==> src/rtl/mem_port_arbiter.sv <==
// mem_port_arbiter: one single-port fixed-latency memory shared by i-fetch (read) and d-side (load/store).
// Latency: gnt/mem_en one cycle after the request is seen in IDLE, rvalid MEM_LAT+2 cycles after it.
// Backpressure: requests are only sampled in IDLE; requesters hold req until gnt, one access in flight.
module mem_port_arbiter #(
   parameter int ADDR_W       = 32,
   parameter int DATA_W       = 32,
   parameter int MEM_LAT      = 1,
   parameter int MAX_D_STREAK = 4
) (
   input  logic              clk,
   input  logic              rst,
   input  logic              i_req,
   input  logic [ADDR_W-1:0] i_addr,
   output logic              i_gnt,
   output logic              i_rvalid,
   output logic [DATA_W-1:0] i_rdata,
   input  logic              d_req,
   input  logic              d_we,
   input  logic [ADDR_W-1:0] d_addr,
   input  logic [DATA_W-1:0] d_wdata,
   output logic              d_gnt,
   output logic              d_rvalid,
   output logic [DATA_W-1:0] d_rdata,
   output logic              mem_en,
   output logic              mem_we,
   output logic [ADDR_W-1:0] mem_addr,
   output logic [DATA_W-1:0] mem_wdata,
   input  logic [DATA_W-1:0] mem_rdata,
   output logic              busy
);

   typedef enum logic [1:0] {IDLE, ISSUE, WAIT, RESP} state_t;

   localparam logic [3:0] LAT        = 4'(MEM_LAT);
   localparam logic [3:0] MAX_STREAK = 4'(MAX_D_STREAK);

   state_t            state, state_nxt;
   logic              owner_d;
   logic              we_q;
   logic [ADDR_W-1:0] addr_q;
   logic [DATA_W-1:0] wdata_q;
   logic [3:0]        lat_cnt;
   logic [3:0]        streak;
   logic              any_req;
   logic              pick_d;

   // Data side wins a contest until it has taken MAX_D_STREAK contested grants in a row.
   always_comb begin
      any_req   = i_req | d_req;
      pick_d    = d_req & (~i_req | (streak != MAX_STREAK));
      state_nxt = state;
      case (state)
         IDLE:    if (any_req) state_nxt = ISSUE;
         ISSUE:   state_nxt = WAIT;
         WAIT:    if (lat_cnt == 4'd1) state_nxt = RESP;
         RESP:    state_nxt = IDLE;
         default: state_nxt = IDLE;
      endcase

      mem_en   = (state == ISSUE);
      mem_we   = mem_en & we_q;
      i_gnt    = mem_en & ~owner_d;
      d_gnt    = mem_en & owner_d;
      i_rvalid = (state == RESP) & ~owner_d;
      d_rvalid = (state == RESP) & owner_d;
      busy     = (state != IDLE);
   end

   assign mem_addr  = addr_q;
   assign mem_wdata = wdata_q;

   always_ff @(posedge clk) begin
      if (rst) begin
         state   <= IDLE;
         owner_d <= 1'b0;
         we_q    <= 1'b0;
         addr_q  <= '0;
         wdata_q <= '0;
         lat_cnt <= '0;
         streak  <= '0;
         i_rdata <= '0;
         d_rdata <= '0;
      end else begin
         state <= state_nxt;
         case (state)
            IDLE: begin
               if (any_req) begin
                  owner_d <= pick_d;
                  we_q    <= pick_d & d_we;
                  addr_q  <= pick_d ? d_addr : i_addr;
                  wdata_q <= pick_d ? d_wdata : '0;
                  if (pick_d & i_req)
                     streak <= (streak == MAX_STREAK) ? streak : streak + 4'd1;
                  else
                     streak <= '0;
               end
            end
            ISSUE: lat_cnt <= LAT;
            WAIT: begin
               lat_cnt <= lat_cnt - 4'd1;
               // Counter at 1 marks cycle ISSUE+MEM_LAT, the only cycle mem_rdata is valid.
               if (lat_cnt == 4'd1) begin
                  if (owner_d) d_rdata <= we_q ? '0 : mem_rdata;
                  else         i_rdata <= mem_rdata;
               end
            end
            default: ;
         endcase
      end
   end

endmodule

==> config.mk <==
export PLATFORM = ihp-sg13g2
export DESIGN_NAME = mem_port_arbiter
export DESIGN_NICKNAME = d
export VERILOG_FILES = /design/src/rtl/mem_port_arbiter.sv
export SDC_FILE = /design/constraint.sdc
export NUM_CORES = 1
export LEC_CHECK = 0
export ABC_AREA = 1
export BUFFER_PORTS_ARGS = -buffer_cell sg13g2_buf_2
export CAP_MARGIN = 10
export CORE_MARGIN = 24
export CORE_UTILIZATION = 25
export DETAILED_ROUTE_END_ITERATION = 16
export GPL_TIMING_DRIVEN = 0
export SYNTH_ARGS = -nofsm -noshare
export SYNTH_HDL_FRONTEND = slang
export SYNTH_SLANG_ARGS = --single-unit
==> constraint.sdc <==
create_clock -name clk -period 0.8 [get_ports clk]
set_input_delay 0.12 -clock clk [delete_from_list [all_inputs] [get_ports clk]]
set_output_delay 0.12 -clock clk [all_outputs]
set_load 0.05 [all_outputs]
Word level (Yosys, flattened, before mapping)
Index checks and enable logic that the tools add are counted.

Word-level logic and storage cells: 49. Output and inout port bits: 135. Register bits: 140. Bits of input ports: 133.

Reduce and logical (&&, ||, !) cells: 8. Bitwise operators: 12. $add $sub $neg: 2. Multiplexer cells: 9. Equality and inequality tests: 9.

Operators by type and width (count): $mux 32 (3); $reduce_and 3->1 (3); $and 1x1->1 (8); $mux 4 (2); $pmux 2 s4 (1); $pmux 4 s2 (1); $ne 2x2->1 const B (3); $add 4x1->4 const B (1); $eq 2x2->1 const B (2); $eq 4x1->1 const B (1); $eq 4x3->1 const B (1); $mux 2 (2); $ne 4x3->1 const B (1); $reduce_and 2->1 (2); $reduce_bool 2->1 (2); $sub 4x1->4 const B (1); $eq 2x1->1 const B (1); $logic_not 2->1 (1); $not 1->1 (2); $or 1x1->1 (2).

Logic depth before layout (Yosys ltp)
Gate-level depths: netlist of the first run.

Depth after elaboration: 6. Depth in mapped cells: 10. Gate-level depth less buffers: 8.

Worst setup path before layout of the first run
No wires, ideal clock.

Kind: register to output. Start: register owner_d. End: output d_rvalid. Stages on the path, launching flop included: 5. Arrival time: 1.003 ns. Path slack: -0.323 ns. Required time: 0.680 ns. Buffers on the path: 2. Cells stage by stage: dfrbpq_1 -> buf_2 -> inv_2 -> buf_1 -> nor3_1.

Longest elaborated chain between the ends: 1.

Ends and longest elaborated chain: from (decl) (line 38) `logic owner_d;`; from (signal assigned) (line 88) `owner_d <= pick_d;`; $and 1x1->1 (line 65) `d_rvalid = (state == RESP) & owner_d;`; to (decl) (line 22) `output logic d_rvalid,`.

Every way passes these cells.

Worst setup path after layout of the first run
Start: register state[1]. End: register i_rdata[26].

Longest elaborated chain between the ends: 2.

Ends and longest elaborated chain: from (decl) (line 37) `state_t state, state_nxt;`; from (signal assigned) (line 84) `state <= state_nxt;`; $eq 2x2->1 (line 85) `case (state)`; $reduce_and 3->1 (no line); to (signal assigned) (line 104) `else i_rdata <= mem_rdata;`; to (decl) (line 16) `output logic [DATA_W-1:0] i_rdata,`.

Every way passes these cells. A chain may end at the register's enable or synchronous reset.

==> run_results.csv, run 1 <==
group,metric,value,unit
status,status,"complete, but fails checks",
status,violations,"fanout limit, setup timing",
die,rows,60,
worst_setup_path,end_kind,"register",
synth,syn_area_per_cell,14.5,um^2
place,dp_hpwl,35.1,mm
routing,wl_per_cell,30.9,um
power,clockPowerShare,0.320,
global_routing,grt_use_metal2,0.205,
die,die_area,78600,um^2
power,swShare,0.235,
timing,period_minus_slack,1180,ps
synth,syn_inst,934,
die,start_util,0.256,
routing,drt-initial-drc-count,685,
cells_and_area,fillers,2614,
timing,grt_setup_unrepaired,"true",
global_routing,grt_usage,0.0797,
timing,report.final.slew_viol_count,0,
die,fp.dieW,280,um
clocking,htreeDepth,5,
global_routing,antenna_found_initial,0,
power,power.total,27.3,mW
routing,vias,9511,
cells_and_area,drive_gt1_frac,0.497,
place,gp_congestion,0.580,
cells_and_area,multiInputGateArea,6320,um^2
routing,vias_per_cell,5.43,
routing,first_pass_iters,4,
die,fp.dieH,280,um
clocking,root_buffer,"buf_8",
worst_setup_path,r2r_slack,-380,ps
global_routing,grt_pass1_wl,70.0,mm
timing,skew,8.41,ps
synth,seq_area_frac_synth,0.508,
worst_setup_path,crit_type,"register to register",
cells_and_area,fin_nets,1874,
power,p_per_area,954,nW/um^2
worst_setup_path,rr_worst_depth,10,
clocking,clkSlewWorstSetupHoldPaths,30,ps
timing,drv_fanout,1,
routing,wl_metal3,21.4,mm
routing,antenna_left,0,
timing,setup_violations,149,
worst_setup_path,r2r_end,"i_rdata[26]",
worst_setup_path,crit_required,1040,ps
min_path,hold_depth,4,
global_routing,gr-usage-metal3,0.121,
power,switchingPower,6.42,mW
timing,final.period_utilization,1.47,
clocking,cts_tree,"built",
routing,wl_metal2,29.6,mm
die,core_area,52700,um^2
die,taps,0,
synth,synth_cell_type_count,22,
cells_and_area,syn2layout_area_growth,112,%
global_routing,grt_max_degree,17,
timing,tightest_slew,313,ps
die,pin_count,268,
power,p_seq_frac,0.385,
min_path,hold_start,"d_addr[22]",
power,ir_drop,11200,uV
place,io_buffers,265,
worst_setup_path,arrival,1410,ps
timing,finalSetupTns,-42850,ps
power,p_leak,1910,nW
routing,finalWirelength,54.1,mm
clocking,cts_inserted_buffers,49,
clocking,clk_path_buf_depth,3,
clocking,worstSkewPairLatency,370,ps
timing,max_slew_margin,0.875,
min_path,min_path_type,"input port to register",
worst_setup_path,reg2reg_from,"state[1]",
worst_setup_path,critical_path.max_fanout,8,
timing,fmax,0.851,GHz
power,cellInternalPower,20.9,mW
cells_and_area,seqCellArea,7110,um^2
synth,ys_seq_elements,140,
power,power_frac_comb,0.295,
timing,setup_slack,-375,ps
min_path,hold_end,"mem_addr[22]",
routing,wl_metal4,3.14,mm
clocking,clkSinkCount,140,
global_routing,grtUsagemetal4,0.000935,
global_routing,top_usage_layer,"Metal2",
synth,ys_warn_count,1,
global_routing,grt-ovfl-total,0,
cells_and_area,antennaDiodeCount,0,
job,drv_cap,0,
worst_setup_path,worstSetupStartpointType,"register",
timing,finalHoldViolations,0,
synth,syn_area,13500,um^2
routing,drc,0,
global_routing,grt_pass1_vias,8990,
-- worst max-delay path: stages (launching register included) --
cell      delay, ps
dfrbpq_2        200
buf_8            80
inv_8            20
nor2_2          130
nand2_2         100
nor2_2          150
buf_2           130
buf_8            80
buf_16           70
nor2_2           30
nor2_1           60
-- how the worst max path moves through the flow --
| stage | startpoint | to | depth (start not counted) |
|---|---|---|---|
| floorplan | state[0] | mem_wdata[22] | 8 |
| global placement | state[0] | mem_wdata[1] | 7 |
| detailed placement | rst | i_rdata[14] | 9 |
| CTS | owner_d | d_rvalid | 6 |
| global route | state[1] | i_rdata[22] | 10 |
| finish | state[1] | i_rdata[26] | 10 |
-- cell usage in the layout (no fill, tap or decap) --
| cell type | n |
|---|---|
| nor2_2 | 101 |
| nor3_2 | 5 |
| dlygate4sd3_1 | 89 |
| inv_2 | 4 |
| inv_8 | 3 |
| and2_1 | 1 |
| dfrbpq_1 | 2 |
| dfrbpq_2 | 138 |
| inv_4 | 2 |
| a21oi_1 | 21 |
| nand3_1 | 37 |
| inv_16 | 1 |
| buf_4 | 9 |
| xor2_1 | 2 |
| o21ai_1 | 3 |
| nand2_1 | 135 |
| a21oi_2 | 48 |
| nor2b_2 | 22 |
| nor2_1 | 44 |
| nand4_1 | 99 |
| buf_8 | 213 |
| inv_1 | 81 |
| tiehi | 140 |
| nand3b_1 | 1 |
| buf_1 | 182 |
| buf_16 | 94 |
| buf_2 | 159 |
| nand2_2 | 72 |
| nor2b_1 | 43 |
| nor3_1 | 1 |
-- cell usage after synthesis, drive strengths merged --
cell type	count	area share
xor2	2	0.0021
nor2	145	0.080
nor3	6	0.0046
nand3b	1	0.00094
nor2b	65	0.044
inv	79	0.032
buf	79	0.062
tiehi	1	0.00054
and2	1	0.00067
nand4	99	0.080
nand3	37	0.025
nand2	207	0.11
a21oi	69	0.046
o21ai	3	0.0020
dfrbpq	140	0.51
-- cell families (layout without fill, tap and decap cells) --
kind of cell,Yosys count,count (layout),share of synthesized area
other,1,140,0.000537
and+or+nand+nor,561,561,0.346
AOI/OAI and AO/OA,72,72,0.0484
DFF,140,140,0.508
xor gates and xnor gates,2,2,0.00215
buffers and inverters,158,837,0.0949
-- sequential cells by signal, summed over array words and instances (netlist names) --
name and count:
i_rdata 32, we_q 1, owner_d 1, state 2
lat_cnt 4, d_rdata 32, mem_wdata 32, streak 4
mem_addr 32
-- final cells by class --
type / instances / share of cell area
repair buffers: 632 / 0.373
flip-flops and latches: 140 / 0.248
multi-input cells: 635 / 0.221
clock buffers: 50 / 0.0527
plain buffers: 64 / 0.0495
tie cells: 140 / 0.0354
inverters: 79 / 0.0180
clock inverters: 12 / 0.00228
-- routing by layer --
layer	part of all wire	vias to the layer above
Metal5	0.000074	-
Metal1	-	4630
Metal4	0.058	2
Metal3	0.40	435
Metal2	0.55	4444
-- metrics by stage --
| stage | util | hold WS (ps) | instances | area, um^2 | setup WS [ps] |
|---|---|---|---|---|---|
| 5_1_grt | 0.544 | 1.50 | 1752 | 28700 | -458 |
| 2_1_floorplan | - | 231 | 1073 | 15000 | -152 |
| 6_report | 0.544 | 30.0 | 1752 | 28700 | -375 |
| 4_1_cts | 0.469 | 0.482 | 1632 | 24700 | -374 |
| 3_3_place_gp | 0.331 | 284 | 1338 | 17400 | -318 |
| 3_5_place_dp | 0.341 | 289 | 1414 | 18000 | -864 |
-- power by group through the flow --
| stage | clock network, mW | registers, mW | logic, mW |
|---|---|---|---|
| after global placement | 0 | 10.4 | 3.65 |
| after CTS | 8.82 | 10.3 | 6.24 |
| after floorplan | 0 | 11.0 | 1.83 |
| final | 8.76 | 10.5 | 8.06 |
| after global routing | 9.24 | 10.5 | 8.42 |
| after detailed placement | 0 | 10.4 | 3.88 |
-- what timing repair did --
item | CTS | global route
pin swaps | 98 | 90
hold buffers | 86 | 3
hold endpoints to repair | 62 | 2
endpoints found under the setup margin | 275 | 275
setup buffers | 80 | 136
gates resized for setup | 413 | 524
Power figures use the tool's default switching activity.
==> inputs of run 2 (changes only) <==
--- a/config.mk
+++ b/config.mk
@@ -10,8 +10,10 @@
 export CAP_MARGIN = 10
 export CORE_MARGIN = 24
 export CORE_UTILIZATION = 25
+export CTS_BUF_LIST = sg13g2_buf_8
 export DETAILED_ROUTE_END_ITERATION = 16
 export GPL_TIMING_DRIVEN = 0
+export SKIP_CTS_REPAIR_TIMING = 1
 export SYNTH_ARGS = -nofsm -noshare
 export SYNTH_HDL_FRONTEND = slang
 export SYNTH_SLANG_ARGS = --single-unit
==> run_results.csv, run 2 (synthesis results as in run 1) <==
group,metric,value,unit
routing,first_pass_iters,4,
routing,drc,0,
place,dp_hpwl,35.1,mm
job,drv_cap,0,
routing,wl_per_cell,30.1,um
clocking,cts_inserted_buffers,49,
power,power.total,24.1,mW
clocking,root_buffer,"buf_8",
worst_setup_path,critical_path.max_fanout,6,
cells_and_area,antennaDiodeCount,0,
die,pin_count,268,
global_routing,antenna_found_initial,0,
die,core_area,52700,um^2
min_path,min_path_type,"input port to register",
cells_and_area,final_common_cell,"buf_8",
timing,finalSetupTns,-42770,ps
cells_and_area,drive_gt1_frac,0.456,
timing,max_slew_margin,0.887,
timing,skew,7.02,ps
die,fp.dieH,280,um
routing,wl_metal3,19.7,mm
routing,vias_per_cell,5.40,
clocking,worstSkewPairLatency,310,ps
timing,grt_setup_unrepaired,"true",
timing,setup_slack,-367,ps
clocking,clk_path_buf_depth,3,
worst_setup_path,end_kind,"register",
routing,vias,8472,
routing,wl_metal2,25.5,mm
power,p_per_area,962,nW/um^2
global_routing,grt_pass1_wl,60.7,mm
routing,drt-initial-drc-count,465,
global_routing,grt_pass1_vias,8108,
global_routing,grt_max_degree,17,
power,p_leak,2020,nW
worst_setup_path,worstSetupStartpointType,"register",
clocking,clkSlewWorstSetupHoldPaths,30,ps
die,start_util,0.256,
timing,tightest_slew,284,ps
status,status,"complete, but fails checks",
timing,setup_violations,147,
cells_and_area,fillers,2959,
clocking,htreeDepth,5,
timing,final.period_utilization,1.46,
power,ir_drop,14400,uV
worst_setup_path,crit_required,990,ps
routing,finalWirelength,47.2,mm
timing,drv_fanout,1,
worst_setup_path,crit_type,"register to register",
die,die_area,78600,um^2
clocking,clkSinkCount,140,
global_routing,grt-ovfl-total,0,
cells_and_area,syn2layout_area_growth,85.3,%
timing,report.final.slew_viol_count,0,
cells_and_area,fin_nets,1692,
clocking,cts_tree,"built",
worst_setup_path,arrival,1350,ps
routing,antenna_left,0,
timing,finalHoldViolations,0,
cells_and_area,layout_common_cells,"196 x buf_8, 161 x nand2_1, 160 x buf_2, 140 x tiehi, 108 x nor2_2",
die,rows,60,
timing,fmax,0.857,GHz
global_routing,grt_usage,0.0695,
die,fp.dieW,280,um
die,taps,0,
place,io_buffers,265,
routing,wl_metal4,1.87,mm
place,gp_congestion,0.580,
timing,period_minus_slack,1170,ps
status,violations,"fanout limit, setup timing",
run 2: per-stage QoR:
step                cells   util  setup slack, ps  hold slack [ps]  cell area (um^2)
CTS                  1476  0.364             -840            -19.2             19200
detailed placement   1414  0.341             -864              289             18000
global route         1570  0.475             -437           -0.437             25000
global placement     1338  0.331             -318              284             17400
floorplan            1073      -             -152              231             15000
finish               1570  0.475             -367             19.1             25000
run 2: report_power, final:
part / switching [mW] / internal, mW
clock network: 2.49 / 4.53
registers: 0.271 / 10.1
logic: 2.98 / 3.65
total: 5.74 / 18.3
run 2: area by class of cell:
| cell class | instances | area [um^2] | area share |
|---|---|---|---|
| Buffer | 77 | 1710 | 0.0684 |
| Clock buffer | 49 | 1160 | 0.0462 |
| Timing Repair Buffer | 437 | 7450 | 0.298 |
| Tie cell | 140 | 1020 | 0.0406 |
| Clock inverter | 13 | 70.8 | 0.00283 |
| Multi-Input combinational cell | 635 | 6200 | 0.248 |
| Inverter | 79 | 490 | 0.0196 |
| Sequential cell | 140 | 6930 | 0.277 |
run 2: per-layer routing:
layer | track usage | up-vias | part of all wire
Metal2 | 0.170 | 3915 | 0.54
Metal4 | 0.000220 | 9 | 0.040
Metal5 | 0 | - | 0.0022
Metal3 | 0.114 | 286 | 0.42
Metal1 | - | 4262 | -
run 2: worst paths after layout:
path,startpoint,to,slack (ps),cells past startpoint
worst max-delay path,lat_cnt[1],d_rdata[28],-370,11
worst min-delay path,d_wdata[20],mem_wdata[20],20,3
worst max register to register,lat_cnt[1],d_rdata[28],-370,11
worst min register to register,state[0],state[0],290,1
run 2: worst max-delay path, stage by stage, from the launching register on:
cell	delay, ps
dfrbpq_2	200
inv_4	30
nand2_2	40
nor3_2	140
buf_8	120
buf_16	80
buf_16	70
buf_16	60
buf_2	100
nand4_1	110
nand2_1	70
nor2_2	40
==> inputs of run 3 (changes only) <==
--- a/config.mk
+++ b/config.mk
@@ -7,12 +7,13 @@
 export LEC_CHECK = 0
 export ABC_AREA = 1
 export BUFFER_PORTS_ARGS = -buffer_cell sg13g2_buf_2
-export CAP_MARGIN = 10
+export CAP_MARGIN = 20
 export CORE_MARGIN = 24
 export CORE_UTILIZATION = 25
 export CTS_BUF_LIST = sg13g2_buf_8
 export DETAILED_ROUTE_END_ITERATION = 16
 export GPL_TIMING_DRIVEN = 0
+export RECOVER_POWER = 50
 export SKIP_CTS_REPAIR_TIMING = 1
 export SYNTH_ARGS = -nofsm -noshare
 export SYNTH_HDL_FRONTEND = slang
==> run_results.csv, run 3 (synthesis results as in run 1) <==
group,metric,value,unit
clocking,worstSkewPairLatency,300,ps
routing,wl_per_cell,30.0,um
cells_and_area,syn2layout_area_growth,85.0,%
power,ir_drop,14600,uV
timing,fmax,0.858,GHz
clocking,root_buffer,"buf_8",
cells_and_area,seqCellArea,6890,um^2
routing,antenna_left,0,
cells_and_area,antennaDiodeCount,0,
cells_and_area,multiInputGateArea,6200,um^2
die,taps,0,
worst_setup_path,crit_family,"buffers and inverters",
power,p_leak,2020,nW
clocking,clkSinkCount,140,
routing,vias_per_cell,5.38,
worst_setup_path,arrival,1350,ps
clocking,htreeDepth,5,
worst_setup_path,cp_cell_sequence,"inv_4 -> nand2_2 -> nor3_2 -> buf_8 -> buf_16 -> buf_16 -> buf_16 -> buf_2 -> nand4_1 -> nand2_1 -> nor2_2",
job,drv_cap,0,
cells_and_area,layout_common_cells,"196 x buf_8, 161 x nand2_1, 160 x buf_2, 140 x tiehi, 124 x dfrbpq_1",
routing,drt-initial-drc-count,478,
global_routing,grt_max_degree,17,
worst_setup_path,cpMaxStageDelayCell,"dfrbpq_2",
timing,final.period_utilization,1.46,
timing,report.final.slew_viol_count,0,
timing,finalSetupTns,-42930,ps
status,status,"complete, but fails checks",
die,rows,60,
power,p_per_area,963,nW/um^2
routing,finalWirelength,47.2,mm
cells_and_area,fin_nets,1692,
routing,vias,8451,
clocking,clkSlewWorstSetupHoldPaths,30,ps
die,start_util,0.256,
die,fp.dieW,280,um
status,violations,"fanout limit, setup timing",
timing,period_minus_slack,1160,ps
global_routing,grt_pass1_vias,8108,
place,dp_hpwl,35.1,mm
timing,setup_violations,147,
global_routing,antenna_found_initial,0,
place,gp_congestion,0.580,
timing,grt_setup_unrepaired,"true",
timing,max_slew_margin,0.887,
worst_setup_path,critical_path.max_fanout,6,
timing,drv_fanout,1,
global_routing,grt_pass1_wl,60.7,mm
clocking,cts_inserted_buffers,49,
worst_setup_path,critPathMaxStageDelay,200,ps
cells_and_area,final_common_cell,"buf_8",
die,pin_count,268,
place,pre_cts_ws,-864,ps
worst_setup_path,crit_type,"register to register",
cells_and_area,drive_gt1_frac,0.440,
routing,drc,0,
die,die_area,78600,um^2
worst_setup_path,crit_top_cell,"buf_16",
worst_setup_path,crit_required,990,ps
min_path,min_path_type,"input port to register",
worst_setup_path,end_kind,"register",
worst_setup_path,worstSetupStartpointType,"register",
global_routing,grt-ovfl-total,0,
global_routing,grt_usage,0.0695,
clocking,clk_path_buf_depth,3,
cells_and_area,fillers,2976,
die,core_area,52700,um^2
timing,finalHoldViolations,0,
routing,first_pass_iters,4,
timing,setup_slack,-365,ps
die,fp.dieH,280,um
worst_setup_path,critical_path_buf_inv_count,6,
clocking,cts_tree,"built",
timing,tightest_slew,284,ps
timing,skew,7.78,ps
place,io_buffers,265,
## run 3: worst paths after layout
check | startpoint | to | slack [ps] | cells past startpoint
worst max register to register | lat_cnt[1] | d_rdata[28] | -360 | 11
worst min register to register | state[0] | state[0] | 290 | 1
worst min-delay path | d_wdata[20] | mem_wdata[20] | 20 | 3
worst max-delay path | lat_cnt[1] | d_rdata[28] | -360 | 11
## run 3: per-stage QoR
| stage | utilization | total power, mW | instance area [um^2] | instances | hold slack [ps] |
|---|---|---|---|---|---|
| global placement | 0.331 | 14.0 | 17400 | 1338 | 284 |
| floorplan | - | 12.9 | 15000 | 1073 | 231 |
| detailed placement | 0.341 | 14.3 | 18000 | 1414 | 289 |
| global route | 0.474 | 24.9 | 25000 | 1570 | -0.437 |
| CTS | 0.364 | 21.3 | 19200 | 1476 | -19.2 |
| finish | 0.474 | 24.1 | 25000 | 1570 | 19.7 |
## run 3: cell type report
type                            count  share of cell area
Timing Repair Buffer              437               0.298
Inverter                           79              0.0196
Tie cell                          140              0.0407
Multi-Input combinational cell    635               0.248
Buffer                             77              0.0685
Clock inverter                     13             0.00283
Clock buffer                       49              0.0463
Sequential cell                   140               0.276
## run 3: worst register-to-register path, delay by kind of cell, from the launching register on
kind          cells  stage delay, ps
buf+inv           6             460
simple gates      5             400
flops             1             200
## run 3: per-layer routing
metal,routed length [um],track usage
Metal2,25400,0.170
Metal3,19700,0.114
Metal4,2010,0.000220
Metal5,122,0
## run 3: where the power goes
| part | switching (mW) | internal, mW |
|---|---|---|
| Clock | 2.49 | 4.53 |
| Sequential | 0.272 | 10.1 |
| Combinational | 2.98 | 3.65 |
